$ cat config.mk
export PLATFORM = ihp-sg13g2
export DESIGN_NAME = branch_hazard_ctrl
export DESIGN_NICKNAME = d
export VERILOG_FILES = /design/src/rtl/branch_hazard_ctrl_pkg.sv /design/src/rtl/branch_hazard_ctrl_sat_counter.sv /design/src/rtl/branch_hazard_ctrl.sv
export SDC_FILE = /design/constraint.sdc
export NUM_CORES = 1
export LEC_CHECK = 0
export BUFFER_PORTS_ARGS = -buffer_cell sg13g2_buf_2
export CORE_UTILIZATION = 48
export CTS_CLUSTER_SIZE = 6
export DETAILED_ROUTE_END_ITERATION = 12
export PLACE_DENSITY = 0.8
export SLEW_MARGIN = 10
export SYNTH_ARGS = -nofsm -noshare
export SYNTH_HDL_FRONTEND = slang
export SYNTH_HIERARCHICAL = 1
export SYNTH_SLANG_ARGS = --single-unit
$ cat constraint.sdc
create_clock -name clk -period 1.95 [get_ports clk]
set_clock_uncertainty 0.15 [all_clocks]
set_input_delay 0.39 -clock clk [delete_from_list [all_inputs] [get_ports clk]]
set_output_delay 0.39 -clock clk [all_outputs]
set_load 0.05 [all_outputs]
$ cat src/rtl/branch_hazard_ctrl_pkg.sv
// Shared definitions for the decode-stage branch/load hazard stall controller.
package branch_hazard_ctrl_pkg;

  typedef enum logic {
    IDLE = 1'b0,
    HOLD = 1'b1
  } bh_state_t;

  localparam int REG_ZERO = 0;

endpackage

$ cat src/rtl/branch_hazard_ctrl_sat_counter.sv
// Saturating up-counter with synchronous clear; clear wins over increment.
module branch_hazard_ctrl_sat_counter #(
  parameter int W = 16
) (
  input  logic         clk,
  input  logic         rst_n,
  input  logic         inc,
  input  logic         clr,
  output logic [W-1:0] cnt
);

  always_ff @(posedge clk or negedge rst_n) begin
    if (!rst_n) begin
      cnt <= '0;
    end else if (clr) begin
      cnt <= '0;
    end else if (inc && (cnt != '1)) begin
      cnt <= cnt + 1'b1;
    end
  end

endmodule

$ cat src/rtl/branch_hazard_ctrl.sv
// Decode-stage stall controller: detects hazards decode forwarding cannot cover and
// runs a 1- or 2-cycle stall, with saturating debug counters.
//   state | meaning
//   IDLE  | no sequence in progress; hazards evaluated, first stall cycle issued here
//   HOLD  | second stall cycle of a branch-after-load sequence; inputs ignored
module branch_hazard_ctrl
  import branch_hazard_ctrl_pkg::*;
#(
  parameter int NB_REG = 5,
  parameter int NB_CNT = 16
) (
  input  logic              clk,
  input  logic              rst_n,
  input  logic              enable,
  input  logic              cnt_clear,
  input  logic [NB_REG-1:0] id_rs,
  input  logic [NB_REG-1:0] id_rt,
  input  logic              id_uses_rt,
  input  logic              id_branch,
  input  logic              ex_reg_write,
  input  logic              ex_mem_read,
  input  logic [NB_REG-1:0] ex_write_reg,
  input  logic              mem_mem_read,
  input  logic [NB_REG-1:0] mem_write_reg,
  output logic              pc_write,
  output logic              if_id_write,
  output logic              id_ex_bubble,
  output logic              stall,
  output logic [NB_CNT-1:0] stall_cycles,
  output logic [NB_CNT-1:0] hazard_events
);

  localparam logic [NB_REG-1:0] REG0 = NB_REG'(REG_ZERO);

  bh_state_t state, state_nxt;
  logic      m_ex, m_mem, haz_2, haz_1, seq_start;

  assign m_ex  = (ex_write_reg != REG0) &&
                 ((ex_write_reg == id_rs) || (id_uses_rt && (ex_write_reg == id_rt)));
  assign m_mem = (mem_write_reg != REG0) &&
                 ((mem_write_reg == id_rs) || (id_uses_rt && (mem_write_reg == id_rt)));

  // A load in EX feeding a branch needs two cycles: one to reach MEM, one to reach WB.
  assign haz_2 = id_branch & ex_mem_read & m_ex;
  assign haz_1 = (id_branch & ex_reg_write & ~ex_mem_read & m_ex) |
                 (id_branch & mem_mem_read & m_mem) |
                 (~id_branch & ex_mem_read & m_ex);

  always_ff @(posedge clk or negedge rst_n) begin
    if (!rst_n) begin
      state <= IDLE;
    end else begin
      state <= state_nxt;
    end
  end

  always_comb begin
    state_nxt = state;
    stall     = 1'b0;
    seq_start = 1'b0;
    if (enable) begin
      case (state)
        IDLE: begin
          if (haz_2 || haz_1) begin
            stall     = 1'b1;
            seq_start = 1'b1;
          end
          if (haz_2) state_nxt = HOLD;
        end
        HOLD: begin
          stall     = 1'b1;
          state_nxt = IDLE;
        end
        default: state_nxt = IDLE;
      endcase
    end
  end

  assign pc_write     = enable & ~stall;
  assign if_id_write  = enable & ~stall;
  assign id_ex_bubble = stall;

  branch_hazard_ctrl_sat_counter #(.W(NB_CNT)) u_stall_cnt (
    .clk   (clk),
    .rst_n (rst_n),
    .inc   (stall),
    .clr   (cnt_clear),
    .cnt   (stall_cycles)
  );

  branch_hazard_ctrl_sat_counter #(.W(NB_CNT)) u_event_cnt (
    .clk   (clk),
    .rst_n (rst_n),
    .inc   (seq_start),
    .clr   (cnt_clear),
    .cnt   (hazard_events)
  );

endmodule

==> results of run 1 <==
[power groups by stage]
stage	logic, mW	clock network, mW	registers (mW)
after global placement	0.0991	0	0.927
final	0.123	0.355	0.916
after detailed placement	0.101	0	0.927
after CTS	0.102	0.366	0.916
after floorplan	0.0443	0	0.930
after global routing	0.131	0.392	0.915
[placed cells by master, fill, tap and decap left out, types with 2 or more instances in the layout]
cell      instances
xor2_1           18
buf_2            64
nor2b_1          10
a22oi_1           2
nor3_1           25
buf_1            32
nor2_1           14
and3_1            4
buf_8             8
and2_1            2
dfrbpq_1         33
nor4_2            5
or2_1             6
buf_4            10
nand4_1           6
inv_1            23
a21oi_1          31
and4_1            8
nand2_1          15
nand2b_1          2
o21ai_1          10
mux2_1            2
a221oi_1          4
nand3_1          10
[metrics by stage]
step	instance area, sq um	TNS (ns)	total power, mW	setup slack (ns)	std cells
after floorplan	3610	-0.729	0.974	-0.195	235
after detailed placement	4440	-1.53	1.03	-0.162	331
after CTS	4620	-0.0212	1.38	-0.0107	348
after global routing	4850	-0.532	1.44	-0.0791	353
after global placement	4440	-0.990	1.03	-0.128	331
final	4850	-0.00225	1.39	-0.00156	353
[layout make-up]
cell class	count	area, sq um	share of cell area [%]
clock buffer	9	131	2.70
clock inverter	7	38.1	0.786
inverter	16	87.1	1.80
multi-input combinational	182	1910	39.5
sequential	33	1620	33.4
timing repair buffer	106	1060	21.9
[metal layers]
layer	track usage, %	vias up
Metal2	19.5	933
Metal4	0	0
Metal3	10.9	61
Metal5	0	-
Metal1	-	1101
[worst max-delay path by stage]
stage / from / end / cells past startpoint
floorplan: id_rs[3] / u_stall_cnt/cnt[13] / 9
global route: id_rs[1] / u_stall_cnt/cnt[14] / 12
global placement: ex_write_reg[4] / u_event_cnt/cnt[10] / 12
CTS: ex_write_reg[4] / if_id_write / 8
finish: ex_write_reg[0] / if_id_write / 8
detailed placement: ex_write_reg[4] / u_event_cnt/cnt[10] / 12
[sequential cells by signal, summed over array words and instances (netlist names)]
register         cells
u_event_cnt/cnt     16
u_stall_cnt/cnt     16
state                1
[critical path, stage by stage]
cell and delay [ns]:
buf_16 0.06, nor4_2 0.16, a221oi_1 0.11, a22oi_1 0.17
nand2b_2 0.15, buf_1 0.08, and4_2 0.19, buf_8 0.11
[what timing repair did]
action,in CTS,in global routing
pin swaps,1,12
endpoints found under the setup margin,4,18
setup buffers,1,6
resized for setup,2,21
[kinds of logic (layout without fill, tap and decap cells)]
group,Yosys count,in the layout,share of synthesized area [%]
AND/OR/NAND/NOR,113,113,30.5
AO/OA/AOI/OAI,49,49,13.2
flip-flops,33,33,44.9
buffers and inverters,20,138,3.22
XOR/XNOR,18,18,7.25
multiplexers,2,2,1.01
==> qor.txt, run 1 <==
status: finished, violations left
failing checks: setup timing
Synth Area per Inst: 15.3 sq um
die area: 0.0148 sq mm
H-tree levels: 3
area growth from synthesis to layout: 34.5%
Relative slew margins: 85.4%
vias in the first global route: 2,003
IO Pins: 65
max-fanout violation count: 0
post-synth top area cell: dfrbpq_1
hold endpoint: u_stall_cnt/cnt[11]
Starting Density: 50.4%
Hold Slack: 0.157 ns
clock buffer depth: 2
drt first pass iters: 4
startpoint types: primary input
register area share after synthesis: 44.9%
Post-DRT Antenna Nets: 0
CP endpoint kind: output port
worst flop-to-flop path endpoint: u_stall_cnt/cnt[1]
wire length on Metal2: 4.62 mm
crit path max fanout: 4
switch share: 17.1%
Synth area leaders: dfrbpq_1, a21oi_1, xor2_1, nor3_1, and4_1
IR drop worst, VDD: 0.00294 V
worst hold stages: 2
Setup WS post-layout: -0.00156 ns
CTS sink cnt: 33
DR vias/cell: 5.93
syn_nets: 264
crit path kind: in2out
Finish-stage setup viols: 2
final hold viol count: 0
Fillers: 344
most common cell in the netlist: dfrbpq_1
wire per inst: 22.7 um
Final Max Slew Viols: 0
cell area after synthesis: 0.00360 sq mm
unrepaired setup endpoints after global routing: true
post-detail-place hpwl: 6.13 mm
Final min period: 1.95 ns
Fmax: 512 MHz
Internal: 1.16 mW
Synth warnings: 5
initial antenna violation count: 0
via count: 2,095
Routed WL: 8.02 mm
Data arrival, critical path: 1.41 ns
Tapcells: 0
Clk pwr share: 25.4%
Psw: 0.238 mW
clk slew on worst S/H paths: 0.04 ns
DR WL Metal4: 266 um
top cells by count, synth: dfrbpq_1, a21oi_1, nor3_1
global-route wire length before repair: 12.2 mm
number of synthesized register bits: 33
grt ovf: 0
DRT iter0 DRCs: 96
Placeable Area: 0.00715 sq mm
R2R Path Start: u_stall_cnt/cnt[13]
clock latency on the worst-skew pair: 0.23 ns
Synth top area share: 44.9%
Final GP Congestion: 0.486
CP required: 1.41 ns
PortBufs: 64
pin count of the biggest net entering global routing: 9
Final Cycle Share: 100%
worst r2r path cells: 4
Cells after Synth: 235
routed wl Metal3: 3.13 mm
Site Rows: 22
Finished Core Util: 67.8%
CTS tree: done
Pwr Density: 288 mW/mm^2
layout cell share with drive strength beyond 1: 26.3%
CTS Hold Bufs: 0
max layer used: Metal4
min-delay worst type: reg2reg
combinational share of power: 8.8%
Main synth FF type: dfrbpq_1
Least-Margin Pin Slew: 0.365 ns
Seq pwr share: 65.7%
Die Height: 122 um
Global Route Usage Sum: 7.35%
R2R Setup Slk: 0.45 ns
synth unique cells: 25
max cap viols: 0
diode count: 0
hold path start: u_stall_cnt/cnt[11]
root buf cell: buf_4
die width: 122 um
drt drc: 0
Leak: 175 nW
NumNets Final: 377
CTS buffer count: 9
Note: power is estimated with default switching activity, not from simulation.
==> run 2, diff against run 1 <==
Settings changed: REMOVE_ABC_BUFFERS set to 1.
==> run 2 against run 1 <==
The flow now finishes without violations. Non-clock buffer count fell by 1. Register-to-register slack improved by 0.02 ns. Worst hold slack improved by 0.0022 ns. Sequential share of layout area rose by 0.96 points. Largest power group unchanged. Largest cell class unchanged. Critical path depth did not move. Design area fell by 2.8%. Combinational power fell by 9.8%. Maximum frequency rose by 4.1%. Critical endpoint is now stall.
==> qor.txt, run 2 (synthesis gave the netlist of run 1 again) <==
Post-DRT Antenna Nets: 0
CTS buffer count: 9
CP Cell Sequence: buf_2, or2_1, a221oi_1, a22oi_1, o21ai_1, nand2b_1, buf_2, buf_4
Least-Margin Pin Slew: 0.341 ns
Slowest-stage cell, CP: a221oi_1
IR drop worst, VDD: 0.00268 V
die width: 122 um
vias in the first global route: 2,000
wire per inst: 21.8 um
Data arrival, critical path: 1.34 ns
max-fanout violation count: 0
layout cell share with drive strength beyond 1: 24.7%
Final Cycle Share: 96.2%
Placeable Area: 0.00715 sq mm
R2R Path Start: u_event_cnt/cnt[13]
Finish-stage setup viols: 0
drt first pass iters: 5
clk slew on worst S/H paths: 0.04 ns
hold path start: u_stall_cnt/cnt[11]
most common cell after layout, fill and taps aside: buf_2
startpoint types: primary input
hold endpoint: u_stall_cnt/cnt[11]
Fmax: 533 MHz
Tapcells: 0
global-route wire length before repair: 12.1 mm
CP top delay family: compound AO/OA/AOI/OAI gates
via count: 2,067
drt drc: 0
Final Max Slew Viols: 0
post-detail-place hpwl: 6.13 mm
Leak: 178 nW
Pwr Density: 291 mW/mm^2
Starting Density: 50.4%
H-tree levels: 3
Fillers: 362
clock buffer depth: 2
worst r2r path cells: 4
Buf/Inv on CP: 3
pin count of the biggest net entering global routing: 9
CP required: 1.41 ns
area growth from synthesis to layout: 30.7%
pre-CTS WS: -0.138 ns
IO Pins: 65
setup TNS: 0 ns
clock latency on the worst-skew pair: 0.22 ns
Die Height: 122 um
Final min period: 1.88 ns
status: finished, final reports clean
Relative slew margins: 86.4%
Setup WS post-layout: 0.0749 ns
worst hold stages: 2
final hold viol count: 0
initial antenna violation count: 0
crit path max fanout: 6
Site Rows: 22
NumNets Final: 376
Critical Path Max Stage Delay: 0.15 ns
worst flop-to-flop path endpoint: u_event_cnt/cnt[2]
R2R Setup Slk: 0.47 ns
Global Route Usage Sum: 7.26%
DRT iter0 DRCs: 111
PortBufs: 64
crit path kind: in2out
biggest registers after layout: u_event_cnt/cnt x16, u_stall_cnt/cnt x16, state x1
commonest non-fill, non-tap cells in the layout: buf_2, buf_1, dfrbpq_1
die area: 0.0148 sq mm
max cap viols: 0
grt ovf: 0
CTS tree: done
Routed WL: 7.69 mm
Final GP Congestion: 0.507
min-delay worst type: reg2reg
root buf cell: buf_4
Post-CTS Setup Inserts: 0
CP endpoint kind: output port
CTS sink cnt: 33
diode count: 0
cell mode on critical path: buf_2
DR vias/cell: 5.87
-- run 2: stage by stage --
stage	power, mW	std cells	util (%)	instance area (sq um)	hold slack [ns]
after floorplan	0.970	231	-	3570	0.148
after global placement	1.03	336	62.4	4460	0.139
after detailed placement	1.03	336	62.4	4460	0.145
after CTS	1.37	352	64.8	4630	0.157
after global routing	1.42	352	65.9	4710	0.182
final	1.37	352	65.9	4710	0.159
-- run 2: worst max-delay path by stage --
stage	from	endpoint	slack, ns	cells after the start
floorplan	id_rs[3]	u_stall_cnt/cnt[13]	-0.44	9
global placement	ex_write_reg[3]	u_stall_cnt/cnt[10]	-0.12	11
detailed placement	ex_write_reg[1]	u_stall_cnt/cnt[11]	-0.14	12
CTS	ex_write_reg[3]	stall	0.03	8
global route	ex_write_reg[0]	stall	-0.008	8
finish	ex_write_reg[3]	stall	0.07	8
-- run 2: worst reg2reg max path: stages (launching register included) --
cell      delay [ns]
dfrbpq_1        0.25
nand4_1         0.31
nor3_1          0.37
a21oi_1         0.16
nor3_1          0.11
-- run 2: area by class of cell --
cell class	count	area (sq um)	area share, %
Clock buffer	9	131	2.77
Clock inverter	7	38.1	0.809
Inverter	16	87.1	1.85
Multi-Input combinational cell	182	1910	40.6
Sequential cell	33	1620	34.3
Timing Repair Buffer	105	925	19.6
-- run 2: what timing repair did --
action | 4_1_cts | 5_1_grt
setup endpoints to repair | 0 | 22
gates resized for setup | 0 | 13
hold buffers | 0 | 0
-- run 2: where the power goes --
group | switching (mW) | internal, mW
logic | 0.0602 | 0.0509
registers | 0.00148 | 0.915
clock network | 0.164 | 0.179
total | 0.225 | 1.15
-- run 2: routing by layer --
metal   vias to the layer above  GRT usage, %  wire length [um]  share of wire [%]
Metal5                        -             0                 0                  0
Metal2                      918          19.3              4340                 56
Metal4                        2             0               209                2.7
Metal3                       45          10.8              3140                 41
Metal1                     1102             -                 -                  -
==> run 3, diff against run 2 <==
==> constraint.sdc (replaced) <==
create_clock -name clk -period 1.95 [get_ports clk]
set_clock_uncertainty 0.15 [all_clocks]
set_input_delay 0 -clock clk [delete_from_list [all_inputs] [get_ports clk]]
set_output_delay 0 -clock clk [all_outputs]
set_load 0.05 [all_outputs]
==> run 3 against run 2 <==
Worst hold slack worse by 0.015 ns. First-iteration DRC count down 29%. Die area unchanged. Sequential power about the same. Clock power up 1%. Combinational power down 9%. Register-to-register slack worse by 0.02 ns. Global-route usage up 0.13 points. Sequential share of layout area up 1.7 points. Critical path type is now in2reg. Critical endpoint is now u_event_cnt/cnt[13]. Largest cell class unchanged.
==> qor.txt, run 3 (synthesis gave the netlist of run 1 again) <==
IO Pins: 65
Pwr Density: 304 mW/mm^2
worst r2r path cells: 7
IR drop worst, VDD: 0.00239 V
Area after DPL: 0.00425 sq mm
CP Cell Sequence: buf_2, xor2_1, nor4_1, a22oi_1, nand2b_1, a21oi_1, nand3_1, nor4_2, and3_1, mux2_1
hold endpoint: u_stall_cnt/cnt[11]
Routed WL: 7.41 mm
overall power: 1.36 mW
Leak: 187 nW
CTS resizes: 0
R2R Setup Slk: 0.45 ns
layout cell share with drive strength beyond 1: 23.5%
Setup WS post-layout: 0.364 ns
die width: 122 um
diode count: 0
pin count of the biggest net entering global routing: 9
Starting Density: 50.4%
Global Route Usage Sum: 7.39%
PortBufs: 64
Final min period: 1.59 ns
H-tree levels: 3
DR WL Metal4: 126 um
die area: 0.0148 sq mm
post-detail-place hpwl: 5.94 mm
max cap viols: 0
worst flop-to-flop path endpoint: u_event_cnt/cnt[13]
unrepaired setup endpoints after global routing: false
Data arrival, critical path: 1.54 ns
drt drc: 0
Finish-stage setup viols: 0
NumNets Final: 352
clock buffer depth: 2
Site Rows: 22
Critical Path Max Stage Delay: 0.29 ns
most common cell after layout, fill and taps aside: buf_2
DRT iter0 DRCs: 79
grt ovf: 0
routed wl Metal3: 3.13 mm
wire length on Metal2: 4.15 mm
commonest non-fill, non-tap cells in the layout: buf_2, dfrbpq_1, a21oi_1
Relative slew margins: 85.1%
Die Height: 122 um
worst hold stages: 2
hold path start: u_stall_cnt/cnt[11]
Placeable Area: 0.00715 sq mm
clk slew on worst S/H paths: 0.04 ns
clock latency on the worst-skew pair: 0.22 ns
Final GP Congestion: 0.507
final hold viol count: 0
Tapcells: 0
CTS tree: done
max-fanout violation count: 0
Fmax: 631 MHz
Final Cycle Share: 81.3%
DR vias/cell: 5.89
drt first pass iters: 4
CP required: 1.90 ns
Final Max Slew Viols: 0
global-route wire length before repair: 12.3 mm
pre-CTS WS: 0.160 ns
Slowest-stage cell, CP: nor4_2
CP endpoint kind: flop
min-delay worst type: reg2reg
Design Area, Final: 0.00448 sq mm
biggest registers after layout: u_event_cnt/cnt x16, u_stall_cnt/cnt x16, state x1
CTS sink cnt: 33
root buf cell: buf_4
initial antenna violation count: 0
R2R Path Start: state
CTS buffer count: 9
Least-Margin Pin Slew: 0.374 ns
crit path max fanout: 6
via count: 1,931
status: finished, final reports clean
crit path kind: in2reg
Post-DRT Antenna Nets: 0
vias in the first global route: 2,054
wire per inst: 22.6 um
startpoint types: primary input
area growth from synthesis to layout: 24.4%
[run 3: cell count changes in the layout (fill, tap and decap cells not counted), moves of 2 or more]
cell           previous run  this run
nor4_2                    5         3
buf_4                    11         9
nor4_1                    1         3
buf_1                    37        13
dlygate4sd3_1             0         4
buf_8                     2         0
[run 3: power by group]
group	internal (mW)	switching, mW
Clock	0.180	0.167
Sequential	0.915	0.00145
Combinational	0.0447	0.0564
[run 3: layer usage]
layer   share of wire, %  vias up  track usage, %
Metal1                 -     1048               -
Metal2                56      854            19.4
Metal3                42       29            11.0
Metal4               1.7        0           0.129
Metal5                 0        -               0
[run 3: how the worst max path moves through the flow]
stage / start / end / slack, ns / depth (start not counted)
after floorplan: id_rs[3] / u_stall_cnt/cnt[13] / -0.05 / 9
after global placement: ex_write_reg[3] / u_event_cnt/cnt[13] / 0.19 / 10
after detailed placement: ex_write_reg[4] / u_event_cnt/cnt[13] / 0.16 / 10
after CTS: ex_write_reg[4] / u_event_cnt/cnt[13] / 0.39 / 10
after global routing: ex_write_reg[4] / u_event_cnt/cnt[13] / 0.18 / 10
final: ex_write_reg[4] / u_event_cnt/cnt[13] / 0.36 / 10
[run 3: per-stage QoR]
stage	hold WS (ns)	util [%]	std cells	setup TNS, ns
global placement	0.0275	59.5	308	0
detailed placement	0.0425	59.5	308	0
CTS	0.149	62.7	328	0
global route	0.175	62.7	328	0
finish	0.144	62.7	328	0
floorplan	-0.0973	-	231	-0.0465
[run 3: cell type report]
type / instances / area [sq um]
Timing Repair Buffer: 81 / 740
Multi-Input combinational cell: 182 / 1870
Clock buffer: 9 / 131
Clock inverter: 7 / 38.1
Sequential cell: 33 / 1620
Fill cell: 387 / 2660
Inverter: 16 / 87.1
[run 3: critical path, delay by kind of cell]
| family | cells | cell delay, ns |
|---|---|---|
| mux | 1 | 0.16 |
| compound gates | 2 | 0.24 |
| simple gates | 5 | 0.95 |
| buf+inv | 1 | 0.08 |
| xor+xnor | 1 | 0.11 |
[run 3: repair_timing]
item | 4_1_cts | 5_1_grt
setup buffers | 0 | 0
endpoints found under the hold margin | 17 | 0
hold buffers | 4 | 0
